## src/rtl/oam_dma_engine.sv

```systemverilog
// OAM DMA engine: a write to FF46 copies 160 bytes from page {FF46,00} (echo RAM
// folded onto C000-DFFF) into OAM, one byte every CYCLES_PER_BYTE clocks.
module oam_dma_engine #(
    parameter int CYCLES_PER_BYTE = 4,
    parameter int START_DELAY     = 4
) (
    input  logic        clk,
    input  logic        rst,
    input  logic [15:0] ADDR,
    input  logic        WR,
    input  logic        RD,
    input  logic [7:0]  MMIO_DATA_out,
    output logic [7:0]  MMIO_DATA_in,
    output logic        DMA_RD,
    output logic [15:0] DMA_ADDR,
    input  logic [7:0]  DMA_DATA_in,
    output logic        OAM_WR,
    output logic [7:0]  OAM_ADDR,
    output logic [7:0]  OAM_DATA_out,
    output logic        DMA_ACTIVE
);

    localparam int SW = $clog2(CYCLES_PER_BYTE);
    localparam int DW = (START_DELAY > 2) ? $clog2(START_DELAY) : 1;
    localparam logic [SW-1:0] SLOT_RD    = '0;
    localparam logic [SW-1:0] SLOT_CAP   = SW'(1);
    localparam logic [SW-1:0] SLOT_WR    = SW'(2);
    localparam logic [SW-1:0] SLOT_LAST  = SW'(CYCLES_PER_BYTE - 1);
    localparam logic [DW-1:0] DELAY_INIT = DW'((START_DELAY > 0) ? START_DELAY - 1 : 0);
    localparam logic [7:0]    LAST_IDX   = 8'd159;

    typedef enum logic [1:0] {
        S_IDLE  = 2'd0,
        S_START = 2'd1,
        S_XFER  = 2'd2
    } state_t;

    state_t        state_q, state_d;
    logic [DW-1:0] delay_q, delay_d;
    logic [SW-1:0] slot_q, slot_d;
    logic [7:0]    byte_idx_q, byte_idx_d;
    logic [7:0]    src_hi_q, src_hi_d;
    logic [7:0]    data_q, data_d;
    logic [7:0]    ff46_q;

    logic          dma_rd_q, dma_rd_d;
    logic [15:0]   dma_addr_q, dma_addr_d;
    logic          oam_wr_q, oam_wr_d;
    logic [7:0]    oam_addr_q, oam_addr_d;
    logic [7:0]    oam_data_q, oam_data_d;
    logic          active_q, active_d;

    logic          ff46_wr;
    logic [7:0]    src_fold;
    logic          unused_rd;

    assign unused_rd = RD;
    assign ff46_wr   = WR && (ADDR == 16'hFF46);
    assign src_fold  = (MMIO_DATA_out < 8'hE0) ? MMIO_DATA_out : MMIO_DATA_out - 8'h20;

    assign MMIO_DATA_in = (ADDR == 16'hFF46) ? ff46_q : 8'hFF;

    always_ff @(posedge clk or posedge rst) begin
        if (rst) begin
            state_q    <= S_IDLE;
            delay_q    <= '0;
            slot_q     <= '0;
            byte_idx_q <= '0;
            src_hi_q   <= '0;
            data_q     <= '0;
            ff46_q     <= '0;
        end else begin
            state_q    <= state_d;
            delay_q    <= delay_d;
            slot_q     <= slot_d;
            byte_idx_q <= byte_idx_d;
            src_hi_q   <= src_hi_d;
            data_q     <= data_d;
            if (ff46_wr) begin
                ff46_q <= MMIO_DATA_out;
            end
        end
    end

    // An FF46 write overrides whatever the sequencer would do, including the final slot.
    always_comb begin
        state_d    = state_q;
        delay_d    = delay_q;
        slot_d     = slot_q;
        byte_idx_d = byte_idx_q;
        src_hi_d   = src_hi_q;
        case (state_q)
            S_START: begin
                if (delay_q == '0) begin
                    state_d = S_XFER;
                    slot_d  = '0;
                end else begin
                    delay_d = delay_q - DW'(1);
                end
            end
            S_XFER: begin
                if (slot_q == SLOT_LAST) begin
                    slot_d = '0;
                    if (byte_idx_q == LAST_IDX) begin
                        state_d = S_IDLE;
                    end else begin
                        byte_idx_d = byte_idx_q + 8'd1;
                    end
                end else begin
                    slot_d = slot_q + SW'(1);
                end
            end
            default: begin
            end
        endcase
        if (ff46_wr) begin
            byte_idx_d = '0;
            src_hi_d   = src_fold;
            slot_d     = '0;
            delay_d    = DELAY_INIT;
            state_d    = (START_DELAY == 0) ? S_XFER : S_START;
        end
    end

    // Outputs are registered from the next state so each strobe lands in the cycle
    // its slot occupies rather than one cycle behind it.
    always_comb begin
        data_d     = ((state_q == S_XFER) && (slot_q == SLOT_CAP)) ? DMA_DATA_in : data_q;
        dma_rd_d   = (state_d == S_XFER) && (slot_d == SLOT_RD);
        dma_addr_d = dma_rd_d ? {src_hi_d, byte_idx_d} : dma_addr_q;
        oam_wr_d   = (state_d == S_XFER) && (slot_d == SLOT_WR);
        oam_addr_d = oam_wr_d ? byte_idx_d : oam_addr_q;
        oam_data_d = oam_wr_d ? data_d : oam_data_q;
        active_d   = (state_d != S_IDLE);
    end

    always_ff @(posedge clk or posedge rst) begin
        if (rst) begin
            dma_rd_q   <= 1'b0;
            dma_addr_q <= '0;
            oam_wr_q   <= 1'b0;
            oam_addr_q <= '0;
            oam_data_q <= '0;
            active_q   <= 1'b0;
        end else begin
            dma_rd_q   <= dma_rd_d;
            dma_addr_q <= dma_addr_d;
            oam_wr_q   <= oam_wr_d;
            oam_addr_q <= oam_addr_d;
            oam_data_q <= oam_data_d;
            active_q   <= active_d;
        end
    end

    assign DMA_RD       = dma_rd_q;
    assign DMA_ADDR     = dma_addr_q;
    assign OAM_WR       = oam_wr_q;
    assign OAM_ADDR     = oam_addr_q;
    assign OAM_DATA_out = oam_data_q;
    assign DMA_ACTIVE   = active_q;

endmodule

```

## config.mk

```make
export PLATFORM = asap7
export DESIGN_NAME = oam_dma_engine
export DESIGN_NICKNAME = d
export VERILOG_FILES = /design/src/rtl/oam_dma_engine.sv
export SDC_FILE = /design/constraint.sdc
export NUM_CORES = 1
export LEC_CHECK = 0
export BUFFER_PORTS_ARGS = -buffer_cell BUFx2_ASAP7_75t_R
export CAP_MARGIN = 20
export CORE_MARGIN = 3
export CORE_UTILIZATION = 35
export CORNER = BC
export DETAILED_ROUTE_END_ITERATION = 8
export PLACE_DENSITY_LB_ADDON = 0.05
export SLEW_MARGIN = 30
export SYNTH_ARGS = -nofsm -noshare
export SYNTH_HDL_FRONTEND = slang
export SYNTH_SLANG_ARGS = --single-unit
```

## constraint.sdc

```tcl
# times in ps, capacitances in fF
create_clock -name clk -period 357 [get_ports clk]
set_clock_uncertainty 5 [all_clocks]
set_input_delay 53.55 -clock clk [delete_from_list [all_inputs] [get_ports clk]]
set_output_delay 53.55 -clock clk [all_outputs]
set_load 1 [all_outputs]
```

Word level (Yosys, flattened, before mapping)
Cells that the tools add are included.
{ "word_totals": {"regBits": 73, "inputBits": 36, "out_inout_bits": 43} }
{ "classes": {"n_addsub": 4, "magnitude_cmp": 1, "n_eq_ne": 9, "muxes": 20, "n_reduce_logical": 9} }
{ "op_table": {"columns": ["cell", "n"], "rows": [
  ["$mux 8", 8],
  ["$mux 2", 10],
  ["$eq 16x16->1 const B", 1],
  ["$add 8x1->8 const B", 1],
  ["$eq 2x2->1 const B", 4],
  ["$eq 8x8->1 const B", 1],
  ["$lt 8x8->1 const B", 1],
  ["$pmux 2 s2", 2],
  ["$sub 8x6->8 const B", 1],
  ["$eq 2x1->1 const B", 2],
  ["$logic_and 1x1->1", 4],
  ["$logic_not 2->1", 2],
  ["$reduce_bool 2->1", 2],
  ["$add 2x1->2 const B", 1],
  ["$ne 2x2->1 const B", 1],
  ["$reduce_and 2->1", 1],
  ["$sub 2x1->2 const B", 1]
]} }

Longest topological paths before layout
Gate-level depths: netlist (run 1).
{ "depth": {"word_depth": 7, "mapped_depth": 8, "ltp_nobuf": 6} }

Worst setup path after synthesis (run 1)
No wires, ideal clock.
{ "synth_path": {"path_type": "flip-flop to flip-flop", "startpoint": "register byte_idx_q[0]", "endpoint": "register dma_addr_q[0], in the netlist DMA_ADDR[0]", "setup_time_ps": 15.0, "t_arrival_ps": 219.4, "required_time_ps": 337.0, "setup_slack_ps": 117.6, "path_stages_with_launch": 8, "period_less_slack_ps": 239.4, "cell_sequence": "DFFASRHQNx1 > OR4x1 > OR5x2 > OAI22x1 > OR3x1 > BUFx6f > INVx8 > AOI21x1"} }
{ "synth_between": {"elab_chain_len": 7} }
{ "synth_rtl": {"columns": ["item", "line_no", "source"], "rows": [
  ["start, declared", "41", "logic [7:0] byte_idx_q, byte_idx_d;"],
  ["start signal, assigned", "76", "byte_idx_q <= byte_idx_d;"],
  ["$eq 8x8->1", "104", "if (byte_idx_q == LAST_IDX) begin"],
  ["$mux 2", "104", null],
  ["$mux 2", "102", "if (slot_q == SLOT_LAST) begin"],
  ["$pmux 2 s2", "92", "case (state_q)"],
  ["$mux 2", "116", "if (ff46_wr) begin"],
  ["$eq 2x2->1", "129", "dma_rd_d = (state_d == S_XFER) && (slot_d == SLOT_RD);"],
  ["$logic_and 1x1->1", "129", null],
  ["net dma_rd_d", "46", "logic dma_rd_q, dma_rd_d;"],
  ["end signal, assigned", "147", "dma_addr_q <= dma_addr_d;"],
  ["end, declared", "47", "logic [15:0] dma_addr_q, dma_addr_d;"]
]} }
The timed path passes the listed nets, and every way through them passes these cells.
A chain may end at the register's enable or synchronous reset.

Final worst setup path (run 1)
{ "layout_path": {"startpoint": "register byte_idx_q[0]", "endpoint": "register oam_data_q[6], in the netlist OAM_DATA_out[6]"} }
{ "layout_between": {"elab_chain_len": 7} }
{ "layout_rtl": {"columns": ["item", "line_no", "source"], "rows": [
  ["$eq 8x8->1", "104", null],
  ["$mux 2", "104", null],
  ["$mux 2", "102", null],
  ["$pmux 2 s2", "92", null],
  ["$mux 2", "116", null],
  ["$eq 2x2->1", "131", "oam_wr_d = (state_d == S_XFER) && (slot_d == SLOT_WR);"],
  ["$logic_and 1x1->1", "131", null],
  ["end signal, assigned", "150", "oam_data_q <= oam_data_d;"],
  ["end, declared", "50", "logic [7:0] oam_data_q, oam_data_d;"]
]} }
No other way between the ends.

==> flow_summary.toml, run 1 <==
[die]
die_area_um2 = 342
start_util_pct = 36.2
core-area_um2 = 151
dieWidth_um = 18.5
core.rowCount = 45
die_h_um = 18.5
io_pins = 79

[routing]
wl_m2_um = 493
top_layer_used = "M5"
wl_per_cell_um = 2.16
vias = 3815
dr.pass1.iters = 4
viasPerCell = 6.33
routed_wl_mm = 1.30
wl_m4_um = 150
m3_length_um = 568
ant_nets = 0
dr.first_iter.drc_count = 111
post-route-drc-count = 0

[timing]
finalMaxSlewViolations = 0
fin_crit_sh_pct = 81.4
setup_violations = 0
finalHoldViolCount = 0
period_minus_slack_ps = 291
max_freq_mhz = 3440
tightest_slew_ps = 128
rsz0062_at_grt = "no"
slew_headroom_pct = 60.1
final.setup.tns_ps = 0

[min_path]
min_path_type = "input port to flop"

[power_and_ir_drop]
power_uw = 1060
p_leak_uw = 0.0335
ir_drop_mv = 2.89
power.density_nw_per_um2 = 15800

[clocking]
ctsResizeCount = 0
cts.sinks = 73
path_clk_slew_ps = 17
htree_levels = 3
cts.hold.buffers_added = 0
cts_setup_buffers = 0
cts_tree = "built"
clock-root-buffer = "BUFx4"
clock_path_buffers = 2
worstSkewPairLatency_ps = 47
cts_buffers = 9

[layout]
n_antenna_cell = 0
final_net_count = 544
drive_gt1_share_pct = 32.4
syn_to_final_growth_pct = 22.7
finalInstanceArea_um2 = 67.0

[critical_path]
cp_data_arrival_time_ps = 327
crit_type = "flop to flop"
worstPathRequired_ps = 394
cp_max_fo = 17
worst_setup_path_start_kind = "flop"
crit_chain = "OR4x1 -> OR5x2 -> OA22x2 -> NAND3x1 -> BUFx3 -> AOI21x1"
critPathSlowestCell = "DFFASRHQNx1"
path_delay_family = "simple AND/OR/NAND/NOR gates"
critPathCaptureType = "flop"
crit_buf_inv = 1
max_stage_delay_ps = 56

[logic_synthesis]
synthXorXnorAreaFrac_pct = 0
avgSynthCellArea_um2 = 0.151
synth_area_leader_cell = "DFFASRHQNx1"
synth_cells = 361
ys_warn_count = 1
synth_comb_area_leader = "compound AO/OA/AOI/OAI gates"
yosysSeqAreaShare_pct = 50.7
synthSimpleGateAreaFrac_pct = 17.3
yosysMostFrequentCell = "DFFASRHQNx1"
ys_top_cells_by_count = "DFFASRHQNx1 (73), INVx1 (68), NAND2x1 (22), OA21x2 (22), AND4x1 (21)"
async_flop_share_pct = 100
synth_compound_area_share_pct = 22.8
synth_area_leaders = "DFFASRHQNx1 (51%), INVx1 (5.4%), AOI21x1 (4.3%), OA21x2 (4.1%), AND4x1 (3.9%)"
synth_top_area_share_pct = 50.7
synth_flop_cell = "DFFASRHQNx1"
yosysUniqueCellTypes = 36
synth_seq_cells = 73
synth_fa_ha_area_share_pct = 0
syn-cell-area_um2 = 54.6

[run]
max_cap_viol_count = 0

[global_route]
grt_max_degree = 74
overflow = 0
track_usage_pct = 4.71
grt_pass1_wl_mm = 2.01
first_global_vias = 3615

[placed_design]
place_area_um2 = 65.2
port_buffers = 77
gp_congestion = 0.539
hpwl_um = 983

[status]
status = "finished, final reports clean"
==> worst paths after layout <==
check	startpoint	slack, ps	cells past startpoint	to
setup / recovery	byte_idx_q[0]$_DFF_PP0_	66	6	OAM_DATA_out[6]$_DFFE_PP0P_
hold / removal	MMIO_DATA_out[1]	15	2	src_hi_q[1]$_DFF_PP0_
setup reg to reg	byte_idx_q[0]$_DFF_PP0_	66	6	OAM_DATA_out[6]$_DFFE_PP0P_
hold reg to reg	OAM_DATA_out[6]$_DFFE_PP0P_	34	1	OAM_DATA_out[6]$_DFFE_PP0P_
max in group asynchronous	rst	288	3	DMA_ADDR[4]$_DFFE_PP0P_
min in group asynchronous	rst	18	3	data_q[5]$_DFF_PP0_
==> kinds of logic after synthesis <==
family / count (synthesis)
AOI/OAI and AO/OA: 97
and+or+nand+nor: 97
buffers and inverters: 93
DFF: 73
other: 1
==> cells in the final DEF, fill, tap and decap left out <==
cell and instances:
OR4x2 1, INVx8 1, OR3x1 8, OA211x2 1
OA22x2 1, OAI21x1 8, AO31x2 9, OA21x2 22
BUFx6f 2, AND3x1 10, OR5x1 1, AO21x2 7
INVx4 1, AOI211x1 1, AOI21x1 20, NAND3x1 2
OA31x2 8, BUFx2 80, INVx1 67, AND4x1 21
NOR3x1 1, OAI22x1 1, OR4x1 5, INVx2 2
BUFx3 8, OA33x2 1, AO21x1 17, AND5x1 9
NAND2x1 22, BUFx4 9, TIEHIx1 73, AND2x2 5
OR5x2 1, NOR2x1 7, BUFx8 2, OR2x2 4
AO221x1 1, BUFx12 1, DFFASRHQNx1 73
==> sequential cells by signal (all words and copies together), names as in the netlist <==
register and count:
OAM_WR 1, state_q 2, src_hi_q 8, data_q 8
DMA_ACTIVE 1, slot_q 2, OAM_DATA_out 8, byte_idx_q 8
OAM_ADDR 8, delay_q 2, DMA_ADDR 16, ff46_q 8
DMA_RD 1
==> power breakdown <==
part,internal [uW],total [uW],switching [uW]
combinational,186,364,178
sequential,409,469,59.8
clock,116,223,107
total,711,1060,345
==> per-stage QoR <==
stage,setup slack [ps],hold slack [ps],utilization (%),cells
after floorplan,118,33.1,-,433
after global placement,69.0,34.5,43.2,587
after detailed placement,68.5,34.5,43.2,587
after CTS,64.1,11.9,44.4,603
after global routing,54.1,10.6,44.4,603
final,66.4,14.6,44.4,603
==> final cells by class <==
cell class | instances | area [um^2]
fillers | 825 | 83.9
flip-flops and latches | 73 | 27.7
multi-input cells | 194 | 21.9
repair buffers | 87 | 6.60
inverters | 70 | 3.19
tie cells | 73 | 3.19
well taps | 90 | 2.62
clock buffers | 15 | 1.72
clock inverters | 1 | 0.0875
==> worst reg2reg max path: stages (launching register included) <==
cell         delay, ps
DFFASRHQNx1         56
OR4x1               34
OR5x2               50
OA22x2              44
NAND3x1             57
BUFx3               31
AOI21x1              9
==> per-layer routing <==
| layer | global-route usage [%] | up-vias |
|---|---|---|
| M1 | - | 1444 |
| M2 | 9.69 | 2102 |
| M3 | 8.37 | 210 |
| M4 | 2.80 | 59 |
| M5 | 2.39 | 0 |
| M6 | 0 | 0 |
| M7 | 0 | - |
Power figures use the tool's default switching activity.
==> run 2: changes to the inputs <==
--- a/config.mk
+++ b/config.mk
@@ -5,6 +5,7 @@
 export SDC_FILE = /design/constraint.sdc
 export NUM_CORES = 1
 export LEC_CHECK = 0
+export ABC_AREA = 1
 export BUFFER_PORTS_ARGS = -buffer_cell BUFx2_ASAP7_75t_R
 export CAP_MARGIN = 20
 export CORE_MARGIN = 3
==> constraint.sdc (replaced) <==
# times in ps, capacitances in fF
create_clock -name clk -period 290 [get_ports clk]
set_clock_uncertainty 5 [all_clocks]
set_input_delay 43.5 -clock clk [delete_from_list [all_inputs] [get_ports clk]]
set_output_delay 43.5 -clock clk [all_outputs]
set_load 1 [all_outputs]
==> run 2 against run 1 <==
Combinational power up 47%; synthesized cell count up 22%; global-route usage down 0.28 points; register-to-register slack worse by 37 ps; synthesized area up 18%; sequential power up 20%; final cell count up 16%; hold slack worse by 7.7 ps; critical endpoint is now OAM_ADDR[2]$_DFFE_PP0P_; largest cell class is now multi-input gates.
==> flow_summary.toml, run 2 <==
[timing]
final.setup.tns_ps = 0
holdWs_ps = 6.96
finalMaxSlewViolations = 0
max_freq_mhz = 3830
tightest_slew_ps = 122
fin_crit_sh_pct = 90.0
finalHoldViolCount = 0
period_minus_slack_ps = 261
setup_violations = 0
slew_headroom_pct = 62.0
rsz0062_at_grt = "no"

[status]
status = "finished, final reports clean"

[logic_synthesis]
ys_top_cells_by_count = "DFFASRHQNx1 (73), INVx1 (72), NOR2x1 (58), NAND2x1 (43), AOI21x1 (37)"
synth_top_area_share_pct = 43.0
async_flop_share_pct = 100
syn-cell-area_um2 = 64.4
avgSynthCellArea_um2 = 0.147
synth_cells = 439
synth_seq_cells = 73
ys_warn_count = 1
synth_area_leader_cell = "DFFASRHQNx1"
synth_flop_cell = "DFFASRHQNx1"
yosysUniqueCellTypes = 28
yosysSeqAreaShare_pct = 43.0
synth_area_leaders = "DFFASRHQNx1 (43%), NOR2x1 (7.9%), NOR3x1 (7.7%), AOI21x1 (6.7%), OAI21x1 (6.5%)"
yosysMostFrequentCell = "DFFASRHQNx1"

[layout]
syn_to_final_growth_pct = 19.8
largest_reg_flops = 16
fill_cells = 965
drive_gt1_share_pct = 23.7
final_net_count = 631
final_util_pct = 43.2
finalInstanceArea_um2 = 77.1
final_cell_mix = "BUFx2 (81), DFFASRHQNx1 (73), TIEHIx1 (73), INVx1 (71), NOR2x1 (58)"
final_common_cell = "BUFx2"
n_antenna_cell = 0

[die]
die_h_um = 19.6
core-area_um2 = 179
core.rowCount = 49
start_util_pct = 36.0
dieWidth_um = 19.6
die_area_um2 = 383
io_pins = 79

[critical_path]
cp_data_arrival_time_ps = 289
critPathSlowestCell = "DFFASRHQNx1"
r2r_end = "OAM_ADDR[2]$_DFFE_PP0P_"
r2r-start = "state_q[1]$_DFF_PP0_"
reg2reg_slack_ps = 29
max_stage_delay_ps = 66
crit_type = "flop to flop"
crit_buf_inv = 1
worstPathRequired_ps = 318
endpoint = "OAM_ADDR[2]$_DFFE_PP0P_"
cp_common_cell = "NAND2x1"
cp_max_fo = 16
path_delay_family = "simple AND/OR/NAND/NOR gates"
critical_path.startpoint = "state_q[1]$_DFF_PP0_"
crit_chain = "INVx3 -> NAND2x1 -> NAND2x2 -> NAND2x1 -> AOI21x1 -> NAND3x2 -> NOR3x1 -> NOR2x2"
crit_cells = 8
critPathCaptureType = "flop"
worstRegToRegCells = 8
worst_setup_path_start_kind = "flop"

[global_route]
overflow = 0
grt_max_degree = 36
first_global_vias = 3847
track_usage_pct = 4.43
grt_pass1_wl_mm = 2.14

[power_and_ir_drop]
p_leak_uw = 0.0377
power_frac_seq_pct = 41.0
p_sw_share_pct = 36.4
pwr-share-comb_pct = 38.8
ir_drop_mv = 3.43
power_uw = 1380
p_clk_share_pct = 20.2
p_int_uw = 876
p_sw_uw = 501
power.density_nw_per_um2 = 17900

[clocking]
clock-root-buffer = "BUFx4"
cts.sinks = 73
clock_path_buffers = 2
worstSkewPairLatency_ps = 47
cts_setup_buffers = 0
htree_levels = 3
cts_tree = "built"
path_clk_slew_ps = 17
cts_buffers = 9

[placed_design]
place_area_um2 = 75.2
hpwl_mm = 1.08
gp_congestion = 0.540
port_buffers = 77

[routing]
dr.pass1.iters = 2
post-route-drc-count = 0
routed_wl_mm = 1.37
dr.first_iter.drc_count = 53
m3_length_um = 586
ant_nets = 0
wl_m4_um = 152
vias = 4001
wl_m2_um = 584
viasPerCell = 5.73
wl_per_cell_um = 1.96

[min_path]
hold_start = "DMA_DATA_in[5]"
min_path_type = "input port to flop"

[run]
max_cap_viol_count = 0
run 2: kinds of logic (layout without fill, tap and decap cells):
group | count (synthesis) | in the layout | synth area share [%]
DFF | 73 | 73 | 43.0
and+or+nand+nor | 179 | 179 | 32.0
buffers and inverters | 95 | 184 | 8.92
xor gates and xnor gates | 1 | 1 | 0.249
AOI/OAI and AO/OA | 90 | 90 | 15.8
other | 1 | 73 | 0.0680
run 2: repair_timing:
| item | 4_1_cts | 5_1_grt |
|---|---|---|
| resized for setup | 0 | 0 |
| setup endpoints to repair | 0 | 0 |
| hold buffers | 0 | 1 |
| hold endpoints to repair | 0 | 1 |
run 2: final cells by class:
| class | instances | area (um^2) | share of cell area, % |
|---|---|---|---|
| inverters | 75 | 3.38 | 4.39 |
| repair buffers | 93 | 7.29 | 9.45 |
| multi-input cells | 270 | 30.9 | 40.1 |
| clock buffers | 15 | 1.72 | 2.23 |
| tie cells | 73 | 3.19 | 4.14 |
| flip-flops and latches | 73 | 27.7 | 35.9 |
| well taps | 98 | 2.86 | 3.71 |
| clock inverters | 1 | 0.0875 | 0.113 |
run 2: worst min path at each step:
stage,end,cells past startpoint
final,data_q[5]$_DFF_PP0_,2
after global routing,data_q[5]$_DFF_PP0_,2
after detailed placement,ff46_q[2]$_DFFE_PP0P_,1
after global placement,ff46_q[4]$_DFFE_PP0P_,1
after floorplan,ff46_q[0]$_DFFE_PP0P_,1
after CTS,ff46_q[5]$_DFFE_PP0P_,2
run 2: layer usage:
metal,up-vias,global-route usage [%],share of wire [%]
M1,1610,-,-
M5,0,1.34,3.3
M2,2213,10.1,43
M4,38,2.60,11
M3,140,7.73,43
M6,0,0,0
M7,-,0,0
run 2: metrics by stage:
step                      instances  setup WS, ps
final                           698          28.9
after global routing            698          18.2
after CTS                       697          30.9
after detailed placement        681          34.0
after global placement          681          35.4
after floorplan                 511          59.0
run 2: power groups by stage:
| stage | logic [uW] | registers (uW) | clock network [uW] |
|---|---|---|---|
| after floorplan | 403 | 568 | 0 |
| after global placement | 544 | 575 | 0 |
| after detailed placement | 547 | 575 | 0 |
| after CTS | 548 | 566 | 286 |
| after global routing | 573 | 570 | 298 |
| final | 535 | 565 | 278 |
run 2: worst register-to-register path, stage delays in order, from the launching register on:
cell and delay [ps]:
DFFASRHQNx1 66, INVx3 13, NAND2x1 22, NAND2x2 13, NAND2x1 12, AOI21x1 19, NAND3x2 50, NOR3x1 39
NOR2x2 9
==> run 3: changes to the inputs <==
--- a/config.mk
+++ b/config.mk
@@ -5,7 +5,6 @@
 export SDC_FILE = /design/constraint.sdc
 export NUM_CORES = 1
 export LEC_CHECK = 0
-export ABC_AREA = 1
 export BUFFER_PORTS_ARGS = -buffer_cell BUFx2_ASAP7_75t_R
 export CAP_MARGIN = 20
 export CORE_MARGIN = 3
==> run 3 against run 2 <==
Sequential power is 0.7% higher; flip-flop and latch count stayed put; fmax is 2.8% higher; final area is 12% lower; clock-buffer cell count is 2 lower; routed wire length is 5.4% lower; power is 3.2% lower; combinational power is 14% lower; critical path depth is 2 lower; critical endpoint is now OAM_DATA_out[0]$_DFFE_PP0P_; largest cell class is now sequential cells; highest routed layer unchanged.
==> flow_summary.toml, run 3 (synthesis gave the netlist of run 1 again) <==
[power_and_ir_drop]
p_int_uw = 900
p_sw_uw = 434
p_leak_uw = 0.0343
power_frac_seq_pct = 42.7
pwr-share-comb_pct = 34.7
ir_drop_mv = 4.01
p_clk_share_pct = 22.6
power.density_nw_per_um2 = 19700
p_sw_share_pct = 32.5

[status]
status = "finished, final reports clean"

[placed_design]
port_buffers = 77
pre_cts_ws_ps = 42.0
gp_congestion = 0.542
hpwl_um = 995
place_area_um2 = 65.6

[die]
io_pins = 79
die_area_um2 = 342
die_h_um = 18.5
dieWidth_um = 18.5
core.rowCount = 45
core-area_um2 = 151
start_util_pct = 36.2

[layout]
largest_reg_flops = 16
final_net_count = 550
syn_to_final_growth_pct = 23.9
final_common_cell = "BUFx2"
final_util_pct = 44.8
drive_gt1_share_pct = 33.1
finalInstanceArea_um2 = 67.7
final_cell_mix = "BUFx2 (77), DFFASRHQNx1 (73), TIEHIx1 (73), INVx1 (67)"
n_antenna_cell = 0

[clocking]
htree_levels = 3
cts.hold.buffers_added = 0
ctsResizeCount = 0
clock-root-buffer = "BUFx4"
cts.sinks = 73
cts_buffers = 9
worstSkewPairLatency_ps = 48
path_clk_slew_ps = 18
clock_path_buffers = 2
cts_setup_buffers = 0
cts_tree = "built"

[routing]
vias = 3858
dr.pass1.iters = 4
wl_per_cell_um = 2.12
viasPerCell = 6.33
ant_nets = 0
routed_wl_mm = 1.29
post-route-drc-count = 0
dr.first_iter.drc_count = 70

[timing]
finalHoldViolCount = 0
final.setup.tns_ps = 0
max_freq_mhz = 3940
fin_crit_sh_pct = 87.5
setup_violations = 0
period_minus_slack_ps = 254
tightest_slew_ps = 136
slew_headroom_pct = 57.7
layout_setup_ws_ps = 36.2
rsz0062_at_grt = "no"
holdWs_ps = 3.62
finalMaxSlewViolations = 0

[critical_path]
worstPathRequired_ps = 326
crit_type = "flop to flop"
cp_max_fo = 11
max_stage_delay_ps = 57
cp_data_arrival_time_ps = 290
critPathCaptureType = "flop"
worst_setup_path_start_kind = "flop"
crit_chain = "OR4x1 -> OR5x2 -> OA22x2 -> NAND3x1 -> BUFx3 -> AOI21x1"
critPathSlowestCell = "DFFASRHQNx1"

[global_route]
first_global_vias = 3607
overflow = 0
grt_max_degree = 40
track_usage_pct = 4.61
grt_pass1_wl_mm = 1.97

[min_path]
min_path_type = "input port to flop"

[run]
max_cap_viol_count = 0
run 3: cell count changes in the layout (fill, tap and decap cells not counted), sizes merged, moves of 12 or more:
cell   before  now
AND4        3   21
NOR2       75    7
NAND3      14    2
NOR3       31    1
OA21        1   22
OAI21      36    8
AOI21      37   20
NAND2      48   22
run 3: power by group through the flow:
stage	combinational [uW]	sequential, uW	clock (uW)
after floorplan	345	569	0
after global placement	470	579	0
after detailed placement	472	580	0
after CTS	473	570	306
after global routing	492	575	318
final	462	569	302
run 3: routing by layer:
layer,track usage [%],wire (um),up-vias
M7,0,0,-
M6,0,0,0
M5,2.57,97,0
M4,2.82,147,59
M3,7.83,554,180
M2,9.67,493,2163
M1,-,-,1456
run 3: metrics by stage:
| step | total power (uW) | cells |
|---|---|---|
| after global placement | 1050 | 593 |
| after global routing | 1380 | 609 |
| after floorplan | 914 | 433 |
| after CTS | 1350 | 609 |
| final | 1330 | 609 |
| after detailed placement | 1050 | 593 |
run 3: worst max-delay path: cells and delay by family, from the launching register on:
family,cells,cell delay [ps]
AO/OA/AOI/OAI,2,34
buffers and inverters,1,30
flip-flops,1,57
AND/OR/NAND/NOR,3,118
run 3: cell type report:
class	instances	area, um^2
fillers	829	83.3
well taps	90	2.62
clock buffers	13	1.79
multi-input cells	194	21.9
flip-flops and latches	73	27.7
inverters	70	3.19
repair buffers	93	7.07
tie cells	73	3.19
clock inverters	3	0.219
run 3: final timing paths:
path	slack, ps	end	startpoint	depth (start not counted)
max reg2reg	36	OAM_DATA_out[0]$_DFFE_PP0P_	byte_idx_q[0]$_DFF_PP0_	6
min	4	src_hi_q[2]$_DFF_PP0_	MMIO_DATA_out[2]	2
min in group asynchronous	16	data_q[5]$_DFF_PP0_	rst	2
min reg2reg	35	OAM_DATA_out[3]$_DFFE_PP0P_	OAM_DATA_out[3]$_DFFE_PP0P_	1
max	36	OAM_DATA_out[0]$_DFFE_PP0P_	byte_idx_q[0]$_DFF_PP0_	6
max in group asynchronous	181	src_hi_q[7]$_DFF_PP0_	rst	3
